### src/rtl/bam_mul_scheduler.sv
// Round-robin front end for one shared combinational BAM multiplier.
// Grants one requester, drives the operands, captures and returns the product.
module bam_mul_scheduler #(
   parameter int N_REQ = 4,
   parameter int WIDTH = 8,
   parameter int ID_W  = 2
) (
   input  logic                   clk,
   input  logic                   rst_n,
   input  logic [N_REQ-1:0]       req_valid,
   output logic [N_REQ-1:0]       req_ready,
   input  logic [N_REQ*WIDTH-1:0] req_a,
   input  logic [N_REQ*WIDTH-1:0] req_b,
   output logic [WIDTH-1:0]       mul_a,
   output logic [WIDTH-1:0]       mul_b,
   input  logic [2*WIDTH-1:0]     mul_p,
   output logic                   resp_valid,
   input  logic                   resp_ready,
   output logic [ID_W-1:0]        resp_id,
   output logic [2*WIDTH-1:0]     resp_p,
   output logic                   busy,
   output logic [15:0]            op_count
);

   if (N_REQ < 2 || N_REQ > 8) begin : g_bad_nreq
      $error("bam_mul_scheduler: N_REQ must be 2..8");
   end
   if (ID_W != $clog2(N_REQ)) begin : g_bad_idw
      $error("bam_mul_scheduler: ID_W must equal clog2(N_REQ)");
   end

   typedef enum logic [1:0] {
      IDLE  = 2'd0,
      ISSUE = 2'd1,
      RESP  = 2'd2
   } state_e;

   state_e               state_q, state_d;
   logic [ID_W-1:0]      ptr_q, ptr_d;
   logic [ID_W-1:0]      id_q, id_d;
   logic [WIDTH-1:0]     mul_a_q, mul_a_d;
   logic [WIDTH-1:0]     mul_b_q, mul_b_d;
   logic [2*WIDTH-1:0]   resp_p_q, resp_p_d;
   logic [ID_W-1:0]      resp_id_q, resp_id_d;
   logic [15:0]          op_count_q, op_count_d;

   logic                 gnt_found;
   logic [ID_W-1:0]      gnt_idx;
   logic [ID_W-1:0]      cand;

   // Rotating priority search: first valid requester at or after ptr, wrapping
   always_comb begin
      gnt_found = 1'b0;
      gnt_idx   = '0;
      cand      = '0;
      for (int k = 0; k < N_REQ; k++) begin
         if (int'(ptr_q) + k >= N_REQ) begin
            cand = ID_W'(int'(ptr_q) + k - N_REQ);
         end else begin
            cand = ID_W'(int'(ptr_q) + k);
         end
         if (!gnt_found && req_valid[cand]) begin
            gnt_found = 1'b1;
            gnt_idx   = cand;
         end
      end
   end

   // Next-state, datapath capture and handshake outputs
   always_comb begin
      state_d    = state_q;
      ptr_d      = ptr_q;
      id_d       = id_q;
      mul_a_d    = mul_a_q;
      mul_b_d    = mul_b_q;
      resp_p_d   = resp_p_q;
      resp_id_d  = resp_id_q;
      op_count_d = op_count_q;
      req_ready  = '0;
      unique case (state_q)
         IDLE: begin
            // A granted requester is valid by construction, so grant == handshake
            if (gnt_found && rst_n) begin
               req_ready[gnt_idx] = 1'b1;
               mul_a_d = req_a[int'(gnt_idx)*WIDTH +: WIDTH];
               mul_b_d = req_b[int'(gnt_idx)*WIDTH +: WIDTH];
               id_d    = gnt_idx;
               if (gnt_idx == ID_W'(N_REQ - 1)) begin
                  ptr_d = '0;
               end else begin
                  ptr_d = gnt_idx + ID_W'(1);
               end
               state_d = ISSUE;
            end
         end
         ISSUE: begin
            // Operands have been stable for a full cycle; sample the product
            resp_p_d  = mul_p;
            resp_id_d = id_q;
            state_d   = RESP;
         end
         RESP: begin
            if (resp_ready) begin
               if (op_count_q != 16'hFFFF) begin
                  op_count_d = op_count_q + 16'd1;
               end
               state_d = IDLE;
            end
         end
         default: begin
            state_d = IDLE;
         end
      endcase
   end

   // State and datapath registers; reset drops any in-flight operation
   always_ff @(posedge clk or negedge rst_n) begin
      if (!rst_n) begin
         state_q    <= IDLE;
         ptr_q      <= '0;
         id_q       <= '0;
         mul_a_q    <= '0;
         mul_b_q    <= '0;
         resp_p_q   <= '0;
         resp_id_q  <= '0;
         op_count_q <= '0;
      end else begin
         state_q    <= state_d;
         ptr_q      <= ptr_d;
         id_q       <= id_d;
         mul_a_q    <= mul_a_d;
         mul_b_q    <= mul_b_d;
         resp_p_q   <= resp_p_d;
         resp_id_q  <= resp_id_d;
         op_count_q <= op_count_d;
      end
   end

   assign mul_a      = mul_a_q;
   assign mul_b      = mul_b_q;
   assign resp_p     = resp_p_q;
   assign resp_id    = resp_id_q;
   assign op_count   = op_count_q;
   assign resp_valid = (state_q == RESP);
   assign busy       = (state_q != IDLE);

endmodule

### config.mk
export PLATFORM = ihp-sg13g2
export DESIGN_NAME = bam_mul_scheduler
export DESIGN_NICKNAME = d
export VERILOG_FILES = /design/src/rtl/bam_mul_scheduler.sv
export SDC_FILE = /design/constraint.sdc
export NUM_CORES = 1
export LEC_CHECK = 0
export BUFFER_PORTS_ARGS = -buffer_cell sg13g2_buf_2
export CAP_MARGIN = 20
export CORE_MARGIN = 18
export CORE_UTILIZATION = 50
export CTS_CLUSTER_DIAMETER = 80
export DETAILED_ROUTE_END_ITERATION = 7
export PLACE_DENSITY_LB_ADDON = 0.2
export SLEW_MARGIN = 20
export SYNTH_ARGS = -nofsm -noshare
export SYNTH_HDL_FRONTEND = slang
export SYNTH_SLANG_ARGS = --single-unit
### constraint.sdc
create_clock -name clk -period 2.14 [get_ports clk]
set_input_delay 0.214 -clock clk [delete_from_list [all_inputs] [get_ports clk]]
set_output_delay 0.214 -clock clk [all_outputs]
set_load 0.02 [all_outputs]
==> summary.md, run 1 <==
| Metric | Value |
|---|---|
| Status | finished, final reports clean |
| Well Taps | 0 |
| Final setup fails | 0 |
| Max-slew violations | 0 |
| Busiest grt layer | Metal2 |
| Final hold violations | 0 |
| Crit Path Class | reg -> out |
| Hold Crit Class | in -> reg |
| Most instantiated cells after synthesis | 56 x dfrbpq_1, 35 x mux2_1, 22 x nand4_1, 18 x nand3_1, 16 x a22oi_1 |
| Top post-synthesis cells by area | dfrbpq_1 54%, mux2_1 13%, nand4_1 4.8% |
| Initial antenna violation count | 0 |
| RSZ-0062 raised after global routing | false |
| Slew @ Worst Pin | slightly above 0.5 ns |
| Power Density | just under 600 mW/mm² |
| GRT overflow | 0 |
| Worst Skew | 0.00714 ns |
| Crit path max fanout | 8 |
| Syn_area_per_cell | 19.9 µm² |
| Critical path startpoint category | flop |
| Syn Inst Count | 254 |
| Top-count cell post-synth | dfrbpq_1 |
| Crit share post-route | 0.854 |
| GR Util Metal3 | 0.135 |
| 1st-iter DRT viols | roughly 120 |
| Hold buffer count at cts | 0 |
| Routed len/inst | ~28 µm |
| CTS max path bufs | 2 |
| Synth top area share | 0.544 |
| DIE WIDTH | 136 µm |
| Row cnt | 26 |
| Starting Density | 0.514 |
| P&R area growth vs syn | 29.0% |
| Fmax | 547 MHz |
| Endpoint class of the critical path | primary output |
| Die Area | roughly 0.019 mm² |
| Buffers on Ports | about 140 |
| Period minus WS final | ~1.8 ns |
| Largest net degree at the start of global routing | 9 |
| Global-route wire length before repair | 18000 µm |
| R2R Path Start | ptr_q[1]$_DFFE_PN0P_ |
| GR Layer Usage Metal4 | 0.000763 |
| Max_slew headroom | 0.795 |
| CTS clk-pin slew, worst paths | 0.05 ns |
| Skew-Pair Late Insertion Delay | ~0.23 ns |
| Die height | between 100 and 150 µm |
| Leak Pwr | about 240 nW |
| Pins over their fanout limit | 0 |
| Postcts setup bufs | 0 |
| # resized after CTS | 0 |
| Core footprint | slightly below 0.01 mm² |
| Synth area leader | dfrbpq_1 |
| Synth Register Bits | 56 |
| Peak VDD IR | roughly 7.3 mV |
| Post-layout power | between 3 and 4 mW |
| Predominant post-synthesis flop cell | dfrbpq_1 |
| Post-synth net total | 341 |
| Total iterations of the first detailed-routing run | 4 |
| CP arrival | roughly 1.6 ns |
| Filler Cell Count | between 500 and 600 |
| CTS root buf | buf_4 |
| Number of distinct library cells after synthesis | 31 |
| Nets | between 500 and 600 |
| CTS tree | built |
| Vias post-DR | 2479 |
| Post-DRT Antenna Nets | 0 |
| Fin Hold WS | between 0.15 and 0.2 ns |
| Gpl congestion | between 0.6 and 0.7 |
| Vias/cell | between 5 and 6 |
| Final WL | ~12000 µm |
| WP data required | a little under 2 ns |
| GRT Metal2 Usage | 0.224 |
| Number of global-route vias before repair | ~2600 |
| # diodes | 0 |
| H-tree depth | 3 |
| Fraction of layout cells with a size suffix above 1 | 0.368 |
| Ys Warns | 1 |
| GRT Util Overall | 0.0873 |
| Sequential area share after synthesis | 0.544 |
| Io pins | roughly 140 |
| Residual DRC count | 0 |
| Total negative setup slack | 0 ns |
| Synth Cell Area | roughly 0.005 mm² |
| Clock sink count | 56 |
| Dpl hpwl | ~10000 µm |
| Max cap viols | 0 |
| CTS buffer count | 9 |
| Hold Crit Start | req_a[16] |
| Crit path from | ptr_q[1]$_DFFE_PN0P_ |
==> layout by cell type, fill, tap and decap left out, drive strengths merged, types with 7 or more instances in the layout <==
| master | instances |
|---|---|
| nand2 | 8 |
| nand4 | 22 |
| xnor2 | 10 |
| mux2 | 35 |
| a21oi | 10 |
| a22oi | 16 |
| nand3 | 18 |
| dfrbpq | 56 |
| buf | 184 |
| nor2 | 10 |
| o21ai | 10 |
| inv | 7 |
| nor2b | 11 |
==> through the flow <==
step | cell area, µm² | instances | util | setup slack (ns)
after global placement | 6370 | 412 | 0.650 | 0.544
after global routing | 6500 | 421 | 0.663 | 0.133
after detailed placement | 6370 | 412 | 0.650 | 0.428
final | 6500 | 421 | 0.663 | 0.313
after CTS | 6500 | 421 | 0.663 | 0.277
after floorplan | 5040 | 254 | - | 0.915
==> layer usage <==
layer | share of wire | routed length [µm] | vias up
Metal3 | 0.44 | 5250 | 34
Metal1 | - | - | 1306
Metal2 | 0.55 | 6460 | 1139
Metal4 | 0.012 | 143 | 0
Metal5 | 0 | 0 | -
==> final cells by class <==
type	count	area, µm²	share of cell area
repair buffers	175	1530	0.235
clock buffers	9	131	0.0201
inverters	7	38.1	0.00586
flip-flops and latches	56	2740	0.422
multi-input cells	174	2060	0.317
==> worst paths after layout <==
| kind | depth (start not counted) | slack [ns] | end |
|---|---|---|---|
| worst min register to register | 1 | 0.30 | op_count[2]$_DFFE_PN0P_ |
| worst max-delay path | 6 | 0.31 | req_ready[3] |
| min in group asynchronous | 1 | 0.24 | mul_a[6]$_DFFE_PN0P_ |
| worst max register to register | 9 | 0.44 | mul_a[0]$_DFFE_PN0P_ |
| worst min-delay path | 3 | 0.17 | mul_a[0]$_DFFE_PN0P_ |
| max in group asynchronous | 4 | 1.18 | resp_p[7]$_DFFE_PN0P_ |
==> cells by family after synthesis <==
family,count (synthesis),synth area share
AND/OR/NAND/NOR,86,0.164
flip-flops,56,0.544
AO/OA/AOI/OAI,40,0.0812
multiplexers,35,0.126
buffers and inverters,24,0.0468
XOR/XNOR,13,0.0374
==> registers in the layout, indices dropped and copies added (netlist names) <==
register  count
id_q          2
mul_a         8
mul_b         8
op_count     16
ptr_q         2
resp_id       2
resp_p       16
state_q       2
==> where the power goes <==
part,switching [mW],total (mW),internal [mW]
Sequential,0.154,2.11,1.96
Combinational,0.707,1.31,0.607
Clock,0.208,0.364,0.155
==> critical path, cell delays in order (launching register included) <==
cell      delay, ns
dfrbpq_1       0.23
nor2b_1        0.11
or2_1          0.11
a221oi_1       0.42
inv_1          0.29
nor2_1         0.10
buf_2          0.12
Note: power is estimated with default switching activity, not from simulation.
==> run 2: changes to the inputs <==
==> constraint.sdc (replaced) <==
create_clock -name clk -period 2.14 [get_ports clk]
set_input_delay 0.428 -clock clk [delete_from_list [all_inputs] [get_ports clk]]
set_output_delay 0.428 -clock clk [all_outputs]
set_load 0.02 [all_outputs]
==> run 2 against run 1 <==
  * Design area increased by 0.47%
  * Register-to-register slack improved by 0.12 ns
  * Sequential power about the same
  * Sequential share of layout area decreased by 0.20 points
  * Clock-buffer cell count unchanged
  * Routed wire length decreased by 2.8%
  * Largest cell class unchanged
  * Largest power group unchanged
==> summary.md, run 2 (same netlist as run 1, synthesis figures left out) <==
| Metric | Value |
|---|---|
| Skew-Pair Late Insertion Delay | 0.23 ns (about the same) |
| Routed len/inst | 27.3 µm (-3.2%) |
| Number of global-route vias before repair | 2596 (-1.6%) |
| P&R area growth vs syn | 29.6% |
| Period minus WS final | 1.78 ns (-0.0439 ns) |
| CP arrival | 1.35 ns (-0.26 ns) |
| Crit path max fanout | 8 (unchanged) |
| CTS buffer count | 9 (unchanged) |
| Crit Path Class | reg -> out |
| Power Density | 580 mW/mm² (-0.51%) |
| Postcts setup bufs | 0 (unchanged) |
| Well Taps | 0 (unchanged) |
| Metal3 routed WL | 5330 µm (+1.5%) |
| Final hold violations | 0 (unchanged) |
| RSZ-0062 raised after global routing | false |
| Vias post-DR | 2478 (-0.040%) |
| CTS tree | built |
| Worst Skew | 0.00757 ns (+0.000427 ns) |
| Peak VDD IR | 6.08 mV (-16%) |
| Critical path startpoint category | flop |
| 1st-iter DRT viols | 114 (-4.2%) |
| Crit share post-route | 0.833 (-0.0205) |
| Slew @ Worst Pin | 0.422 ns (-0.0923 ns) |
| Initial antenna violation count | 0 (unchanged) |
| GRT overflow | 0 (unchanged) |
| Power share of the combinational group | 0.350 (+0.004) |
| Status | finished, final reports clean |
| Endpoint class of the critical path | primary output |
| DIE WIDTH | 136 µm (unchanged) |
| WP data required | 1.71 ns (-0.22 ns) |
| Hold buffer count at cts | 0 (unchanged) |
| # diodes | 0 (unchanged) |
| CTS max path bufs | 2 (unchanged) |
| Fmax | 561 MHz (+2.5%) |
| Reg power frac | 0.556 (-0.002) |
| Max-slew violations | 0 (unchanged) |
| Vias/cell | 5.86 (-0.51%) |
| Fraction of layout cells with a size suffix above 1 | 0.369 (+0.000623) |
| Cells after DPL | 414 (+0.49%) |
| R2R setup slack | 0.56 ns (+0.12 ns) |
| NetSw | 1.05 mW (-1.6%) |
| Residual DRC count | 0 (unchanged) |
| Die height | 136 µm (unchanged) |
| Post-DRT Antenna Nets | 0 (unchanged) |
| Largest net degree at the start of global routing | 9 (unchanged) |
| Post-Layout Cell Count | 423 (+0.48%) |
| # resized after CTS | 0 (unchanged) |
| Most frequent cells in the layout | 143 x buf_2, 56 x dfrbpq_1, 35 x mux2_1 |
| Dpl hpwl | 9700 µm (-2.5%) |
| Pint | 2.74 mW (+0.57%) |
| Clk pwr share | 0.094 (-0.002) |
| Leak Pwr | 247 nW (+2.0%) |
| Pins over their fanout limit | 0 (unchanged) |
| H-tree depth | 3 (unchanged) |
| Metal4 Wirelength | 253 µm (+77%) |
| CTS root buf | buf_4 |
| Clock sink count | 56 (unchanged) |
| Commonest non-fill, non-tap cell in the layout | buf_2 |
| Row cnt | 26 (unchanged) |
| Post-layout instance area | 0.00654 mm² (+0.47%) |
| Cell area after placement | 0.00640 mm² (+0.48%) |
| Total negative setup slack | 0 ns (unchanged) |
| Die Area | 0.0186 mm² (unchanged) |
| Max cap viols | 0 (unchanged) |
| Global-route wire length before repair | 17300 µm (-3.5%) |
| Hold Crit Class | reg -> reg |
| Filler Cell Count | 485 (-4.9%) |
| CTS clk-pin slew, worst paths | 0.05 ns (about the same) |
| Max_slew headroom | 0.832 (+0.0368) |
| Switching Share | 0.278 (-0.00438) |
| Final WL | 11500 µm (-2.8%) |
| Starting Density | 0.514 (unchanged) |
| Core footprint | 0.00981 mm² (unchanged) |
| Final setup fails | 0 (unchanged) |
| Highest routed layer | Metal4 |
| Total iterations of the first detailed-routing run | 4 (unchanged) |
| Io pins | 143 (unchanged) |
| Buffers on Ports | 142 (unchanged) |
| Metal2 wire length | 5940 µm (-8.0%) |
| Nets | 512 (+0.39%) |
| GRT Util Overall | 0.0853 (-0.00205) |
| Gpl congestion | 0.608 (+1.2%) |
==> run 2: cell type report <==
type	instances	area [µm²]	share of cell area
multi-input cells	174	2060	0.316
flip-flops and latches	56	2740	0.420
clock buffers	9	131	0.0200
repair buffers	177	1560	0.239
inverters	7	38.1	0.00583
==> run 2: worst paths after layout <==
path	cells past startpoint	startpoint	end
min in group asynchronous	1	rst_n	resp_p[1]$_DFFE_PN0P_
worst min register to register	1	op_count[5]$_DFFE_PN0P_	op_count[5]$_DFFE_PN0P_
worst max-delay path	7	ptr_q[1]$_DFFE_PN0P_	req_ready[1]
max in group asynchronous	4	rst_n	resp_p[3]$_DFFE_PN0P_
worst min-delay path	1	op_count[5]$_DFFE_PN0P_	op_count[5]$_DFFE_PN0P_
worst max register to register	8	ptr_q[1]$_DFFE_PN0P_	mul_b[1]$_DFFE_PN0P_
==> run 2: power by group through the flow <==
| stage | combinational (mW) | sequential (mW) | clock [mW] |
|---|---|---|---|
| after floorplan | 0.668 | 2.30 | 0 |
| after global placement | 1.32 | 2.12 | 0 |
| after detailed placement | 1.34 | 2.13 | 0 |
| after CTS | 1.34 | 2.11 | 0.372 |
| after global routing | 1.44 | 2.14 | 0.413 |
| final | 1.32 | 2.11 | 0.356 |
==> run 2: routing by layer <==
layer | track usage | vias up
Metal4 | 0.00153 | 0
Metal2 | 0.208 | 1126
Metal5 | 0 | -
Metal1 | - | 1306
Metal3 | 0.140 | 46
==> run 2: stage by stage <==
stage               setup WS (ns)  utilization  power [mW]  hold WS, ns
floorplan                   0.531            -        2.97        0.263
CTS                         0.342        0.666        3.82        0.298
detailed placement          0.325        0.653        3.46        0.283
finish                      0.357        0.666        3.79        0.294
global route                0.199        0.666        3.99        0.316
global placement            0.391        0.653        3.44        0.271
==> run 2: worst max-delay path, cell delays in order, from the launching register on <==
cell and delay (ns):
dfrbpq_1 0.24, nor2b_1 0.14, a21o_1 0.12, a221oi_1 0.09
buf_1 0.14, nor2_2 0.16, and2_1 0.13, buf_2 0.11
==> run 3: changes to the inputs <==
CORE_UTILIZATION = 44   (was 50)
clock period = 1.5 ns   (was 2.14 ns; I/O delays follow)
==> run 3 against run 2 <==
  * The flow now finishes with violations (negative setup slack)
  * Critical endpoint is now req_ready[2]
  * Critical path type unchanged
  * Routed wire length grew 8.6%
  * Design area grew 4.4%
  * Register-to-register slack lost 0.54 ns
  * Combinational power grew 56%
  * Largest cell class unchanged
  * Largest power group unchanged
  * Utilization shrank 6.1 points
==> summary.md, run 3 (same netlist as run 1, synthesis figures left out) <==
| Metric | Value |
|---|---|
| Fmax | ~660 MHz |
| Core footprint | 0.0113 mm² (+15%) |
| Filler Cell Count | 615 (+27%) |
| Crit path max fanout | 4 (-4) |
| Post-DRT Antenna Nets | 0 (unchanged) |
| Max cap viols | 0 (unchanged) |
| Buffers on Ports | 142 (unchanged) |
| Period minus WS final | about 1.5 ns |
| Hold Crit Class | in -> reg |
| Post-layout power | 5.60 mW (+48%) |
| Endpoint class of the critical path | primary output |
| Dpl hpwl | 10000 µm (+3.5%) |
| Setup WS pre-CTS | 0.0123 ns (-0.313 ns) |
| Leak Pwr | 317 nW (+28%) |
| Fin Hold WS | 0.244 ns (-0.0499 ns) |
| Starting Density | 0.447 (-0.0668) |
| Die Area | 0.0205 mm² (+10%) |
| Clock sink count | 56 (unchanged) |
| Final WL | 12500 µm (+8.6%) |
| Slew @ Worst Pin | 0.295 ns (-0.127 ns) |
| DIE WIDTH | 143 µm (+4.9%) |
| CP arrival | 1.22 ns (-0.13 ns) |
| Pins over their fanout limit | 0 (unchanged) |
| Crit share post-route | 1.01 |
| RSZ-0062 raised after global routing | true |
| Die height | 143 µm (+4.9%) |
| Crit Path Class | reg -> out |
| CTS buffer count | 9 (unchanged) |
| H-tree depth | 3 (unchanged) |
| Most frequent cells in the layout | 151 x buf_2, 54 x dfrbpq_1, 49 x buf_1 |
| Critical path startpoint category | flop |
| Status | complete, but fails checks |
| Routed len/inst | 27.7 µm (+1.8%) |
| GRT overflow | 0 (unchanged) |
| Power Density | 821 mW/mm² (+42%) |
| Nets | 540 (+5.5%) |
| Cells after DPL | 422 (+1.9%) |
| Max-slew violations | 0 (unchanged) |
| Largest net degree at the start of global routing | 9 (unchanged) |
| CTS root buf | buf_4 |
| Cell area after placement | 0.00647 mm² (+1.0%) |
| Global-route wire length before repair | 18400 µm (+5.9%) |
| Commonest non-fill, non-tap cell in the layout | buf_2 |
| CTS clk-pin slew, worst paths | 0.05 ns (about the same) |
| Well Taps | 0 (unchanged) |
| WP data required | 1.20 ns (-0.51 ns) |
| Hold buffer count at cts | 0 (unchanged) |
| Number of global-route vias before repair | 2726 (+5.0%) |
| Gpl congestion | 0.580 (-4.7%) |
| Final WS setup | -0.0219 ns (-0.379 ns) |
| Final hold violations | 0 (unchanged) |
| Total iterations of the first detailed-routing run | 4 (unchanged) |
| Fraction of layout cells with a size suffix above 1 | 0.386 (+0.0170) |
| # diodes | 0 (unchanged) |
| GRT Util Overall | 0.0824 (-0.00285) |
| Peak VDD IR | 9.35 mV (+54%) |
| 1st-iter DRT viols | 160 (+40%) |
| Vias post-DR | 2586 (+4.4%) |
| Vias/cell | 5.73 (-2.1%) |
| Max_slew headroom | 0.882 (+0.0506) |
| Residual DRC count | 0 (unchanged) |
| Row cnt | 28 (+7.7%) |
| Final setup fails | 1 (+1) |
| CTS max path bufs | 2 (unchanged) |
| CTS tree | built |
| Post-Layout Cell Count | 451 (+6.6%) |
| Io pins | 143 (unchanged) |
| Initial antenna violation count | 0 (unchanged) |
| Worst Skew | 0.00418 ns (-0.00339 ns) |
| Skew-Pair Late Insertion Delay | 0.23 ns (about the same) |
| Violated checks | negative setup slack |
| Post-layout instance area | 0.00682 mm² (+4.4%) |
| P&R area growth vs syn | 35.3% |
-- run 3: cell count changes in the layout (fill, tap and decap cells not counted), sizes merged --
cell  delta
buf     +28
-- run 3: final cells by class --
class	count	area [µm²]	area share
Multi-Input combinational cell	174	2080	0.305
Inverter	7	38.1	0.00558
Clock buffer	9	131	0.0191
Sequential cell	56	2750	0.403
Timing Repair Buffer	205	1830	0.267
-- run 3: through the flow --
step | setup TNS, ns | utilization
after global placement | 0 | 0.574
final | -0.0219 | 0.605
after floorplan | 0 | -
after CTS | -0.0200 | 0.598
after detailed placement | 0 | 0.574
after global routing | -0.500 | 0.605
-- run 3: repair_timing --
item / in CTS / in global routing
pin swaps: 3 / 4
cloned: 0 / 0
resized for setup: 6 / 8
setup endpoints to repair: 4 / 12
endpoints found under the hold margin: 0 / 0
setup buffers: 14 / 8
-- run 3: power by group --
part,switching [mW],internal (mW)
Clock,0.303,0.221
Sequential,0.215,2.80
Combinational,1.06,1.00
-- run 3: layer usage --
metal   global-route usage  vias up  share of wire  wire length (µm)
Metal5                   0        -              0                 0
Metal4                   0        0          0.017               209
Metal3               0.132       52           0.46              5700
Metal2               0.206     1163           0.53              6610
Metal1                   -     1371              -                 -
-- run 3: final timing paths --
kind | cells past startpoint | from | endpoint | slack (ns)
min | 3 | req_a[21] | mul_a[5]$_DFFE_PN0P_ | 0.24
max in group asynchronous | 4 | rst_n | op_count[11]$_DFFE_PN0P_ | 0.51
max reg2reg | 14 | ptr_q[1]$_DFFE_PN0P_ | id_q[1]$_DFFE_PN0P_ | 0.02
max | 7 | ptr_q[1]$_DFFE_PN0P_ | req_ready[2] | -0.02
min reg2reg | 2 | id_q[0]$_DFFE_PN0P_ | id_q[0]$_DFFE_PN0P_ | 0.29
min in group asynchronous | 2 | rst_n | mul_a[2]$_DFFE_PN0P_ | 0.49
-- run 3: worst max-delay path, stage by stage, from the launching register on --
cell and delay [ns]:
dfrbpq_2 0.20, nor2b_2 0.09, a21o_1 0.10, a221oi_1 0.17, nand2_1 0.14, buf_2 0.12, nor2_2 0.05, buf_2 0.11
